<file path="src/rtl/btn_debounce_multi.sv">
// Multi-channel push-button conditioner: 2-flop synchroniser, stability-count debounce,
// and a per-channel press/long-press FSM producing one-cycle event pulses.
module btn_debounce_multi #(
    parameter int N_CH       = 4,
    parameter int STABLE_CNT = 1000,
    parameter int LONG_CYC   = 50000
) (
    input  logic            clk,
    input  logic            rst_n,
    input  logic [N_CH-1:0] btn_in,
    output logic [N_CH-1:0] btn_level,
    output logic [N_CH-1:0] btn_press,
    output logic [N_CH-1:0] btn_release,
    output logic [N_CH-1:0] btn_long,
    output logic            any_active
);

    localparam int CNT_W  = ($clog2(STABLE_CNT + 1) < 1) ? 1 : $clog2(STABLE_CNT + 1);
    localparam int LONG_W = ($clog2(LONG_CYC + 1) < 1) ? 1 : $clog2(LONG_CYC + 1);

    localparam logic [CNT_W-1:0]  STABLE_LAST = CNT_W'(STABLE_CNT - 1);
    localparam logic [LONG_W-1:0] LONG_LAST   = (LONG_CYC == 0) ? '0 : LONG_W'(LONG_CYC - 1);
    localparam logic [LONG_W-1:0] LONG_SAT    = LONG_W'(LONG_CYC);

    typedef enum logic [1:0] {
        ST_RELEASED = 2'd0,
        ST_PRESSED  = 2'd1,
        ST_HELD     = 2'd2
    } state_e;

    logic [N_CH-1:0]   s1_q, s2_q;
    logic [CNT_W-1:0]  cnt_q [N_CH];
    logic [CNT_W-1:0]  cnt_d [N_CH];
    logic [N_CH-1:0]   level_q, level_d;
    logic [LONG_W-1:0] hold_q [N_CH];
    state_e            state_q [N_CH];
    logic [N_CH-1:0]   press_q, release_q, long_q;
    logic              any_q;

    // Stability qualification: a changed level is accepted only after STABLE_CNT
    // consecutive disagreeing samples; any agreeing sample restarts the count.
    always_comb begin
        for (int i = 0; i < N_CH; i++) begin
            // NOTE: defaults first so every path assigns every output -> no latches.
            level_d[i] = level_q[i];
            cnt_d[i]   = '0;
            if (s2_q[i] != level_q[i]) begin
                if (cnt_q[i] == STABLE_LAST) begin
                    level_d[i] = s2_q[i];
                end else begin
                    cnt_d[i] = cnt_q[i] + CNT_W'(1);
                end
            end
        end
    end

    // NOTE: every register here uses <= so all state updates see pre-edge values.
    always_ff @(posedge clk or negedge rst_n) begin
        if (!rst_n) begin
            // NOTE: the per-channel arrays are a handful of flops, not RAM, so they are reset.
            s1_q      <= '0;
            s2_q      <= '0;
            level_q   <= '0;
            press_q   <= '0;
            release_q <= '0;
            long_q    <= '0;
            any_q     <= 1'b0;
            for (int i = 0; i < N_CH; i++) begin
                cnt_q[i]   <= '0;
                hold_q[i]  <= '0;
                state_q[i] <= ST_RELEASED;
            end
        end else begin
            s1_q      <= btn_in;
            s2_q      <= s1_q;
            level_q   <= level_d;
            any_q     <= |level_d;
            press_q   <= '0;
            release_q <= '0;
            long_q    <= '0;
            for (int i = 0; i < N_CH; i++) begin
                cnt_q[i] <= cnt_d[i];
                case (state_q[i])
                    ST_RELEASED: begin
                        if (level_d[i]) begin
                            state_q[i] <= ST_PRESSED;
                            press_q[i] <= 1'b1;
                            hold_q[i]  <= '0;
                        end
                    end
                    ST_PRESSED: begin
                        if (!level_d[i]) begin
                            state_q[i]   <= ST_RELEASED;
                            release_q[i] <= 1'b1;
                        end else if (LONG_CYC != 0) begin
                            // Fires on the LONG_CYC-th edge after the press edge.
                            if (hold_q[i] == LONG_LAST) begin
                                state_q[i] <= ST_HELD;
                                long_q[i]  <= 1'b1;
                                hold_q[i]  <= LONG_SAT;
                            end else begin
                                hold_q[i] <= hold_q[i] + LONG_W'(1);
                            end
                        end
                    end
                    ST_HELD: begin
                        if (!level_d[i]) begin
                            state_q[i]   <= ST_RELEASED;
                            release_q[i] <= 1'b1;
                        end
                    end
                    default: state_q[i] <= ST_RELEASED;
                endcase
            end
        end
    end

    assign btn_level   = level_q;
    assign btn_press   = press_q;
    assign btn_release = release_q;
    assign btn_long    = long_q;
    assign any_active  = any_q;

endmodule

</file>
<file path="config.mk">
export PLATFORM = asap7
export DESIGN_NAME = btn_debounce_multi
export DESIGN_NICKNAME = d
export VERILOG_FILES = /design/src/rtl/btn_debounce_multi.sv
export SDC_FILE = /design/constraint.sdc
export NUM_CORES = 1
export LEC_CHECK = 0
export BUFFER_PORTS_ARGS = -buffer_cell BUFx2_ASAP7_75t_R
export CAP_MARGIN = 25
export CORE_ASPECT_RATIO = 0.9
export CORE_MARGIN = 1
export CORE_UTILIZATION = 45
export CORNER = TC
export CTS_BUF_LIST = BUFx16f_ASAP7_75t_R
export DETAILED_ROUTE_END_ITERATION = 10
export PLACE_DENSITY = 0.72
export SYNTH_ARGS = -nofsm -noshare
export SYNTH_HDL_FRONTEND = slang
export SYNTH_SLANG_ARGS = --single-unit
</file>
<file path="constraint.sdc">
# times in ps, capacitances in fF
create_clock -name clk -period 615 [get_ports clk]
set_input_delay 61.5 -clock clk [delete_from_list [all_inputs] [get_ports clk]]
set_output_delay 61.5 -clock clk [all_outputs]
set_load 3 [all_outputs]
</file>
==> results by group, run 1 <==
Cells and area
  – Fraction of final layout cells sized beyond drive strength 1: 0.196
  – Most frequent cells in the layout: DFFASRHQNx1 (137), TIEHIx1 (137), INVx1 (67)
  – Area grow syn2layout: 14.0%
  – Inserted Diodes: 0
  – Nets: 857
  – Fillcell total: 1,130

Drt
  – DR WL/cell: 1.73 microns
  – Average vias per placed instance: 7.06
  – Final WL: 1.68 mm
  – Pre-antenna DRT Iters: 5
  – Drt initial violations: 200
  – Via Count: 6,845
  – Number of remaining DRC errors: 0
  – Final ANT Viol Nets: 0

Logic synthesis
  – Post-synthesis sequential area ratio: 0.489
  – Synthesized area per cell: 0.151 sq um
  – Netlist Area Pre-Place: 106 sq um
  – XOR/XNOR share of the synthesized area: 0.0212
  – Post-synthesis cell count: 704
  – Syn. warnings: 1
  – Complex-gate fraction of the synthesized area: 0.180
  – Synth cell types: 35
  – Simple-Gate Fraction of Synth Area: 0.257
  – Synthesized flop and latch total: 137
  – Post-synthesis adder-cell area fraction: 0
  – Largest family of logic cells by synthesized area: simple AND/OR/NAND/NOR gates

STA
  – Relative slew slack: 0.445
  – Pins Over Slew Limit: 0
  – Final period util: 0.667
  – Minimum clock period: 410 ps
  – Min Hold Slack: 2.76 ps
  – Hold Vio Cnt, Final: 0
  – TNS Setup: 0 ps
  – Finish-stage setup viols: 0
  – Fmax: 2.44 GHz
  – Final Worst Setup Slack: 205 ps
  – Measured slew at the worst slew-check pin: 178 ps
  – RSZ-0062 raised after global routing: no
  – Worst Skew: 8.01 ps

Floorplanning
  – Die area: 301 sq um
  – Row cnt: 53
  – Die Wd: 18.2 microns
  – Initial Util: 0.459
  – Die Y: 16.6 microns
  – Core ar.: 231 sq um
  – IO Count: 23

Critical path
  – Crit start category: flip-flop
  – Worst path arrival time: 441 ps
  – Most used cell, CP: NAND2x1
  – Crit Path Max Fanout: 22
  – Worst path cell trace: OR3x1, OR5x1, NAND2x1, NAND2x1, OAI22x1
  – CP required: 647 ps
  – Worst Setup End Kind: flip-flop
  – Worst path slowest cell: NAND2x1
  – Critical path class: flip-flop to flip-flop
  – Slowest stage delay, CP: 84 ps

Power
  – Leakage: 86.0 nW
  – Combinational Power Share: 0.039
  – NetSw: 0.000140 W
  – Power Density: 4090 nW/um^2
  – Internal Power: 0.000354 W
  – Maximum VDD drop: 0.00319 V
  – Switch share: 0.283
  – Sequential power share: 0.315
  – Design Power: 0.000495 W
  – Clock power share: 0.646

Global route
  – Congestion Overflow GR: 0
  – First-pass GRT wire length: 2.83 mm
  – Largest net degree at the start of global routing: 81
  – All-Layer GR Usage: 0.0698
  – Vias in the first global route: 6,109

Clock tree
  – CTS tree: built
  – CTS Buf Count: 17
  – CTS sink cnt: 137
  – H-tree levels: 4
  – Clock buffer depth: 2
  – Worst-path clk slew: 12 ps
  – CTS root buffer: BUFx16f
  – Worst-Skew Late Latency: 62 ps
  – PostCTS Resize Cnt: 0

Run
  – MaxCap Viol Count: 0

Placement
  – Post-DP HPWL: 1.11 mm
  – # port buffers: 22
  – Placer Congestion: 0.546
  – Place WS: 215 ps

Worst hold path
  – Hold Path Class: input pin to flip-flop

Outcome
  – Run status: completed
## metrics by stage
stage	area, sq um	utilization	std cells
3_3_place_gp	114	0.495	936
4_1_cts	121	0.523	968
3_5_place_dp	114	0.495	936
6_report	121	0.523	969
5_1_grt	121	0.523	969
2_1_floorplan	112	-	840
## path summary, 6_finish.rpt
check	start	endpoint	slack (ps)	cells after the start
worst max-delay path	cnt_q[20]	hold_q[40]	205	5
worst min-delay path	btn_in[3]	s1_q[3]	3	1
worst max register to register	cnt_q[20]	hold_q[40]	205	5
worst min register to register	s1_q[2]	s2_q[2]	46	1
max in group asynchronous	rst_n	hold_q[58]	462	2
min in group asynchronous	rst_n	hold_q[41]	16	1
## power groups by stage
stage / logic [W] / clock network [W] / registers, W
2_1_floorplan: 0.0000125 / 0 / 0.000158
3_3_place_gp: 0.0000190 / 0 / 0.000159
3_5_place_dp: 0.0000190 / 0 / 0.000159
4_1_cts: 0.0000191 / 0.000323 / 0.000156
5_1_grt: 0.0000210 / 0.000332 / 0.000156
6_report: 0.0000193 / 0.000319 / 0.000156
## cells by family (layout without fill, tap and decap cells)
group,count (synthesis),count (layout)
buffers and inverters,99,122
and+or+nand+nor,294,294
DFF,137,137
xor gates and xnor gates,14,14
AOI/OAI and AO/OA,159,159
other,1,137
## Yosys cell counts, drive strengths merged
cell | instances | area share
AND3 | 43 | 0.035
AOI21 | 8 | 0.0088
AO32 | 2 | 0.0022
OA22 | 1 | 0.0014
OR3 | 38 | 0.031
OR5 | 14 | 0.015
XNOR2 | 5 | 0.0076
XOR2 | 9 | 0.014
AO211 | 2 | 0.0044
OR2 | 14 | 0.012
AO221 | 6 | 0.0082
NAND2 | 64 | 0.053
AO22 | 1 | 0.0012
OA21 | 22 | 0.021
AND5 | 3 | 0.0033
NOR3 | 7 | 0.011
AND2 | 33 | 0.027
AOI211 | 3 | 0.0049
TIEHI | 1 | 0.00041
BUF | 33 | 0.025
INV | 66 | 0.027
AOI22 | 1 | 0.0014
AOI221 | 1 | 0.0019
DFFASRHQN | 137 | 0.49
OAI22 | 29 | 0.040
NOR2 | 41 | 0.034
OR4 | 21 | 0.020
OAI21 | 32 | 0.035
AND4 | 16 | 0.015
AO21 | 25 | 0.021
OA211 | 26 | 0.029
## timing repair
| action | in CTS | in global routing |
|---|---|---|
| setup buffers | 0 | 0 |
| hold endpoints to repair | 1 | 1 |
| hold buffers | 1 | 1 |
## final cells by class
cell class / count / area [sq um] / share of cell area
tap: 106 / 3.09 / 0.0256
tie: 137 / 5.99 / 0.0495
timing repair buffer: 25 / 1.92 / 0.0159
sequential: 137 / 51.9 / 0.429
multi-input combinational: 467 / 48.6 / 0.402
clock inverter: 14 / 1.04 / 0.00856
inverter: 66 / 2.89 / 0.0239
clock buffer: 17 / 5.45 / 0.0451
## state kept, by name, indices dropped and copies added (netlist names)
| name | count |
|---|---|
| s2_q | 4 |
| hold_q | 64 |
| btn_level | 4 |
| cnt_q | 40 |
| btn_long | 4 |
| btn_release | 4 |
| btn_press | 4 |
| any_active | 1 |
| state_q | 8 |
| s1_q | 4 |
## per-layer routing
metal / vias to the layer above / global-route usage / routed length, microns
M1: 2632 / - / -
M2: 3861 / 0.178 / 708
M3: 326 / 0.131 / 804
M4: 26 / 0.0205 / 140
M5: 0 / 0.0172 / 27
M6: 0 / 0 / 0
M7: - / 0 / 0
## critical path: cells and delay by family (launching register included)
kind,cells,cell delay (ps)
compound gates,1,37
simple gates,4,263
flops,1,74
(Power assumes the default switching activity.)
==> inputs of run 2 (changes only) <==
==> constraint.sdc (replaced) <==
# times in ps, capacitances in fF
create_clock -name clk -period 430 [get_ports clk]
set_input_delay 43 -clock clk [delete_from_list [all_inputs] [get_ports clk]]
set_output_delay 43 -clock clk [all_outputs]
set_load 3 [all_outputs]
==> run 2 against run 1 <==
Against the previous run:
- utilization is 0.63 points higher
- routed wire length is 1.2% higher
- sequential power is 43% higher
- critical path type unchanged
- critical endpoint is now hold_q[18]
- highest routed layer unchanged
==> results by group, run 2 (synthesized netlist as in run 1, its figures left out) <==
Worst hold path
  – Hold Path Class: input pin to async pin

Global route
  – Largest net degree at the start of global routing: 69 (-15%)
  – Congestion Overflow GR: 0 (unchanged)
  – First-pass GRT wire length: 2.87 mm (+1.5%)
  – All-Layer GR Usage: 0.0703 (+0.000444)
  – GRT M3 Usage: 0.133 (+0.00275)
  – Global routing's busiest layer: M2
  – Vias in the first global route: 6,233 (+2.0%)
  – M4 Track Usage GR: 0.0188 (-0.00171)
  – M2 Usage GRT: 0.177 (-0.000348)

Clock tree
  – CTS tree: built
  – PostCTS Resize Cnt: 0 (unchanged)
  – CTS Buf Count: 17 (unchanged)
  – H-tree levels: 4 (unchanged)
  – CTS sink cnt: 137 (unchanged)
  – Setup Fix Bufs, Post-CTS: 0 (unchanged)
  – Worst-path clk slew: 12 ps (about the same)
  – CTS root buffer: BUFx16f
  – Clock buffer depth: 2 (unchanged)
  – Worst-Skew Late Latency: 62 ps (about the same)

Critical path
  – Crit Path Max Fanout: 13 (-41%)
  – CP required: 467 ps (-179 ps)
  – Reg-to-reg startpoint: cnt_q[17]
  – R2R depth: 5 (unchanged)
  – Worst path arrival time: 400 ps (-42 ps)
  – Critical path class: flip-flop to flip-flop
  – Crit start category: flip-flop
  – Reg2Reg Capture Point: hold_q[18]
  – Worst Setup End Kind: flip-flop
  – Flop-to-flop setup slack: 67 ps (-138 ps)

Power
  – Leakage: 88.1 nW (+2.4%)
  – Power Density: 5880 nW/um^2 (+44%)
  – Maximum VDD drop: 0.00408 V (+28%)

STA
  – Measured slew at the worst slew-check pin: 191 ps (+13.7 ps)
  – Minimum clock period: 363 ps (-47.2 ps)
  – Relative slew slack: 0.402 (-0.0427)
  – Finish-stage setup viols: 0 (unchanged)
  – Hold Vio Cnt, Final: 0 (unchanged)
  – RSZ-0062 raised after global routing: no
  – Pins Over Slew Limit: 0 (unchanged)
  – Worst Skew: 8.96 ps (+0.958 ps)
  – Final period util: 0.844 (+0.177)
  – Final Worst Setup Slack: 67.2 ps (-138 ps)
  – Fmax: 2.76 GHz (+13%)
  – TNS Setup: 0 ps (unchanged)

Drt
  – Final WL: 1.70 mm (+1.2%)
  – Via Count: 6,941 (+1.4%)
  – Average vias per placed instance: 7.07 (about the same)
  – Routed length on M3: 826 microns (+2.7%)
  – Drt initial violations: 195 (-2.5%)
  – WL M2: 737 microns (+4.1%)
  – Number of remaining DRC errors: 0 (unchanged)
  – Final ANT Viol Nets: 0 (unchanged)
  – Pre-antenna DRT Iters: 4 (-1)
  – DR WL/cell: 1.73 microns (about the same)
  – M4 WL: 110 microns (-21%)

Cells and area
  – Fraction of final layout cells sized beyond drive strength 1: 0.209 (+0.0131)
  – Fillcell total: 1,155 (+2.2%)
  – Area grow syn2layout: 15.3%
  – Most frequent cells in the layout: DFFASRHQNx1 (137), TIEHIx1 (137), INVx1 (66)
  – Fin cells: 982 (+1.3%)
  – Top flop regs: hold_q: 64 flops, cnt_q: 40 flops, state_q: 8 flops
  – Max reg flops: 64 (unchanged)
  – Reg with most FFs: hold_q
  – Inserted Diodes: 0 (unchanged)
  – Nets: 869 (+1.4%)

Placement
  – Post-DP HPWL: 1.13 mm (+2.0%)
  – # port buffers: 22 (unchanged)
  – Placer Congestion: 0.544 (-0.26%)
  – Place WS: 71.1 ps (-144 ps)
  – Placed Cells: 943 (+0.75%)

Floorplanning
  – Row cnt: 53 (unchanged)
  – Die Wd: 18.2 microns (unchanged)
  – Initial Util: 0.459 (unchanged)
  – Die Y: 16.6 microns (unchanged)
  – Core ar.: 231 sq um (unchanged)
  – Die area: 301 sq um (unchanged)
  – IO Count: 23 (unchanged)

Outcome
  – Run status: completed

Run
  – MaxCap Viol Count: 0 (unchanged)
run 2: changes by cell type in the layout (fill, tap and decap cells not counted), moves of 3 or more:
cell | before | now
INVx2 | 7 | 3
INVx4 | 0 | 4
INVx3 | 1 | 4
BUFx3 | 0 | 7
INVx5 | 5 | 2
BUFx2 | 23 | 28
run 2: how the worst max path moves through the flow:
stage / cells after the start / to / from / slack (ps)
global placement: 5 / hold_q[20] / cnt_q[17] / 72
floorplan: 7 / hold_q[1] / cnt_q[0] / 109
CTS: 5 / hold_q[18] / cnt_q[17] / 69
finish: 5 / hold_q[18] / cnt_q[17] / 67
detailed placement: 5 / hold_q[20] / cnt_q[17] / 71
global route: 5 / hold_q[20] / cnt_q[17] / 58
run 2: what timing repair did:
action,CTS,global route
hold buffers,7,0
hold endpoints to repair,4,0
setup endpoints to repair,0,0
run 2: metrics by stage:
step	total power (W)	area [sq um]	hold slack [ps]	util
global placement	0.000254	115	46.8	0.498
detailed placement	0.000255	115	47.5	0.498
floorplan	0.000245	112	21.8	-
finish	0.000720	122	2.12	0.530
CTS	0.000726	122	2.25	0.530
global route	0.000740	122	2.77	0.530
run 2: area by class of cell:
| cell class | instances | area, sq um | area share |
|---|---|---|---|
| clock inverter | 15 | 1.46 | 0.0119 |
| multi-input combinational | 467 | 48.6 | 0.397 |
| tie | 137 | 5.99 | 0.0490 |
| clock buffer | 17 | 5.45 | 0.0446 |
| tap | 106 | 3.09 | 0.0253 |
| sequential | 137 | 51.9 | 0.424 |
| timing repair buffer | 37 | 2.96 | 0.0242 |
| inverter | 66 | 2.89 | 0.0236 |
run 2: power breakdown:
group          switching, W   total, W  leakage, nW  internal (W)
Clock              0.000184   0.000469         10.1      0.000285
Combinational     0.0000202  0.0000288         58.3    0.00000855
Sequential       0.00000480   0.000223         19.7      0.000218
Total              0.000209   0.000720         88.1      0.000511
run 2: metal layers:
metal	part of all wire	vias up
M1	-	2657
M2	0.43	3986
M3	0.49	265
M4	0.065	33
M5	0.016	0
M6	0	0
M7	0	-
run 2: critical path, cell delays in order (launching register included):
cell and delay (ps):
DFFASRHQNx1 83, OR4x1 46, OR4x1 58, AO221x1 84, OR4x1 53, NAND2x1 13
==> inputs of run 3 (changes only) <==
--- a/config.mk
+++ b/config.mk
@@ -13,7 +13,7 @@
 export CORNER = TC
 export CTS_BUF_LIST = BUFx16f_ASAP7_75t_R
 export DETAILED_ROUTE_END_ITERATION = 10
-export PLACE_DENSITY = 0.72
+export PLACE_DENSITY = 0.74
 export SYNTH_ARGS = -nofsm -noshare
 export SYNTH_HDL_FRONTEND = slang
 export SYNTH_SLANG_ARGS = --single-unit
==> constraint.sdc (replaced) <==
# times in ps, capacitances in fF
create_clock -name clk -period 300 [get_ports clk]
set_input_delay 30 -clock clk [delete_from_list [all_inputs] [get_ports clk]]
set_output_delay 30 -clock clk [all_outputs]
set_load 3 [all_outputs]
==> run 3 against run 2 <==
Against the previous run:
- utilization rose by 3.5 points
- largest power group unchanged
- critical path type unchanged
- worst setup slack got worse by 59 ps
- sequential cell count did not move
- global-route usage rose by 0.48 points
- largest cell class unchanged
- sequential power rose by 42%
==> results by group, run 3 (synthesized netlist as in run 1, its figures left out) <==
Power
  – Sequential power share: 0.309 (about the same)
  – Power Density: 7840 nW/um^2 (+33%)
  – Maximum VDD drop: 0.00623 V (+53%)
  – Combinational Power Share: 0.050 (+0.010)
  – Switch share: 0.283 (-0.00699)
  – NetSw: 0.000289 W (+39%)
  – Clock power share: 0.641 (-0.010)
  – Internal Power: 0.000733 W (+43%)
  – Leakage: 107 nW (+22%)

STA
  – Finish-stage setup viols: 0 (unchanged)
  – Min Hold Slack: 5.49 ps (+3.37 ps)
  – Relative slew slack: 0.463 (+0.0603)
  – Pins Over Slew Limit: 0 (unchanged)
  – Measured slew at the worst slew-check pin: 172 ps (-19.3 ps)
  – Fmax: 3.43 GHz (+24%)
  – Final Worst Setup Slack: 8.41 ps (-58.8 ps)
  – Minimum clock period: 292 ps (-71.2 ps)
  – Final period util: 0.972 (+0.128)
  – Worst Skew: 6.37 ps (-2.59 ps)
  – RSZ-0062 raised after global routing: no
  – Hold Vio Cnt, Final: 0 (unchanged)

Clock tree
  – Worst-path clk slew: 12 ps (about the same)
  – Clock buffer depth: 2 (unchanged)
  – CTS sink cnt: 137 (unchanged)
  – Worst-Skew Late Latency: 61 ps (-2 ps)
  – CTS tree: built
  – CTS Buf Count: 17 (unchanged)
  – H-tree levels: 4 (unchanged)
  – CTS root buffer: BUFx16f

Floorplanning
  – IO Count: 23 (unchanged)
  – Die Y: 16.6 microns (unchanged)
  – Die Wd: 18.2 microns (unchanged)
  – Core ar.: 231 sq um (unchanged)
  – Die area: 301 sq um (unchanged)
  – Initial Util: 0.459 (unchanged)
  – Row cnt: 53 (unchanged)

Critical path
  – Most used cell, CP: OR4x1
  – Critical path class: flip-flop to flip-flop
  – R2R depth: 6 (+1)
  – Worst path arrival time: 330 ps (-70 ps)
  – Crit start category: flip-flop
  – CP required: 338 ps (-129 ps)
  – Worst Setup End Kind: flip-flop
  – Worst path slowest cell: DFFASRHQNx1
  – Crit Path Max Fanout: 8 (-5)
  – Worst path cell trace: OR4x1, OR4x1, AO221x2, BUFx3, OAI21x1, OA21x2
  – Slowest stage delay, CP: 60 ps (-25 ps)

Cells and area
  – Reg with most FFs: hold_q
  – Final Instance Area: 130 sq um (+6.6%)
  – Max reg flops: 64 (unchanged)
  – Top flop regs: hold_q: 64 flops, cnt_q: 40 flops, state_q: 8 flops
  – Fillcell total: 1,187 (+2.8%)
  – Fraction of final layout cells sized beyond drive strength 1: 0.287 (+0.0786)
  – Most frequent cells in the layout: DFFASRHQNx1 (137), TIEHIx1 (137), BUFx3 (89)
  – Core Util, Final: 0.565 (+0.0348)
  – Area grow syn2layout: 22.9%
  – Inserted Diodes: 0 (unchanged)
  – Nets: 960 (+10%)

Global route
  – Congestion Overflow GR: 0 (unchanged)
  – Vias in the first global route: 6,854 (+10%)
  – All-Layer GR Usage: 0.0751 (+0.00483)
  – Largest net degree at the start of global routing: 72 (+4.3%)
  – First-pass GRT wire length: 3.06 mm (+6.7%)

Placement
  – DP Area: 123 sq um (+6.9%)
  – Placer Congestion: 0.526 (-3.4%)
  – Place WS: 6.04 ps (-65.0 ps)
  – Post-DP HPWL: 1.25 mm (+11%)
  – # port buffers: 22 (unchanged)

Drt
  – Pre-antenna DRT Iters: 3 (-1)
  – Average vias per placed instance: 6.88 (-2.7%)
  – DR WL/cell: 1.67 microns (-3.9%)
  – Number of remaining DRC errors: 0 (unchanged)
  – Final WL: 1.79 mm (+5.1%)
  – Via Count: 7,380 (+6.3%)
  – Final ANT Viol Nets: 0 (unchanged)
  – Drt initial violations: 190 (-2.6%)

Outcome
  – Run status: completed

Run
  – MaxCap Viol Count: 0 (unchanged)

Worst hold path
  – Hold Crit Depth: 3
  – Hold Path Class: input pin to flip-flop
==> run 3: path summary, 6_finish.rpt <==
kind,startpoint,end,slack (ps)
min reg2reg,s1_q[0],s2_q[0],41
max in group asynchronous,rst_n,hold_q[37],225
min,btn_in[2],s1_q[2],5
min in group asynchronous,rst_n,hold_q[4],8
max,cnt_q[16],hold_q[26],8
max reg2reg,cnt_q[16],hold_q[26],8
==> run 3: critical path, delay by kind of cell (launching register included) <==
kind	cells	cell delay, ps
compound gates	3	91
simple gates	2	84
flops	1	60
buf+inv	1	33
==> run 3: final cells by class <==
cell class              instances  area, sq um  share of cell area
clock buffers                  17         5.45              0.0418
clock inverters                15         1.09             0.00838
inverters                      66         2.89              0.0221
multi-input cells             467         48.8               0.374
flip-flops and latches        137         51.9               0.398
well taps                     106         3.09              0.0237
tie cells                     137         5.99              0.0459
repair buffers                128         11.2              0.0856
==> run 3: what timing repair did <==
item                                    CTS  global route
resized for setup                         1             1
setup buffers                             1             1
endpoints found under the hold margin    10             0
hold buffers                             10             0
endpoints found under the setup margin    7            11
pin swaps                                 0             2
==> run 3: power by group through the flow <==
stage	clock (W)	combinational, W	sequential (W)
4_1_cts	0.000663	0.0000511	0.000316
5_1_grt	0.000681	0.0000556	0.000316
3_3_place_gp	0	0.0000486	0.000322
3_5_place_dp	0	0.0000489	0.000322
6_report	0.000655	0.0000513	0.000316
2_1_floorplan	0	0.0000256	0.000325
==> run 3: layer usage <==
layer  track usage  share of wire  wire, microns  vias up
M2           0.183           0.40            716     4207
M3           0.148           0.51            914      307
M7               0              0              0        -
M6               0              0              0        0
M5          0.0170          0.016             28        0
M1               -              -              -     2839
M4          0.0209          0.072            128       27
==> run 3: stage by stage <==
step	instances	total power [W]	TNS (ps)
floorplan	840	0.000350	-76.5
global placement	1029	0.000370	0
detailed placement	1029	0.000371	0
CTS	1072	0.00103	0
global route	1073	0.00105	0
finish	1073	0.00102	0
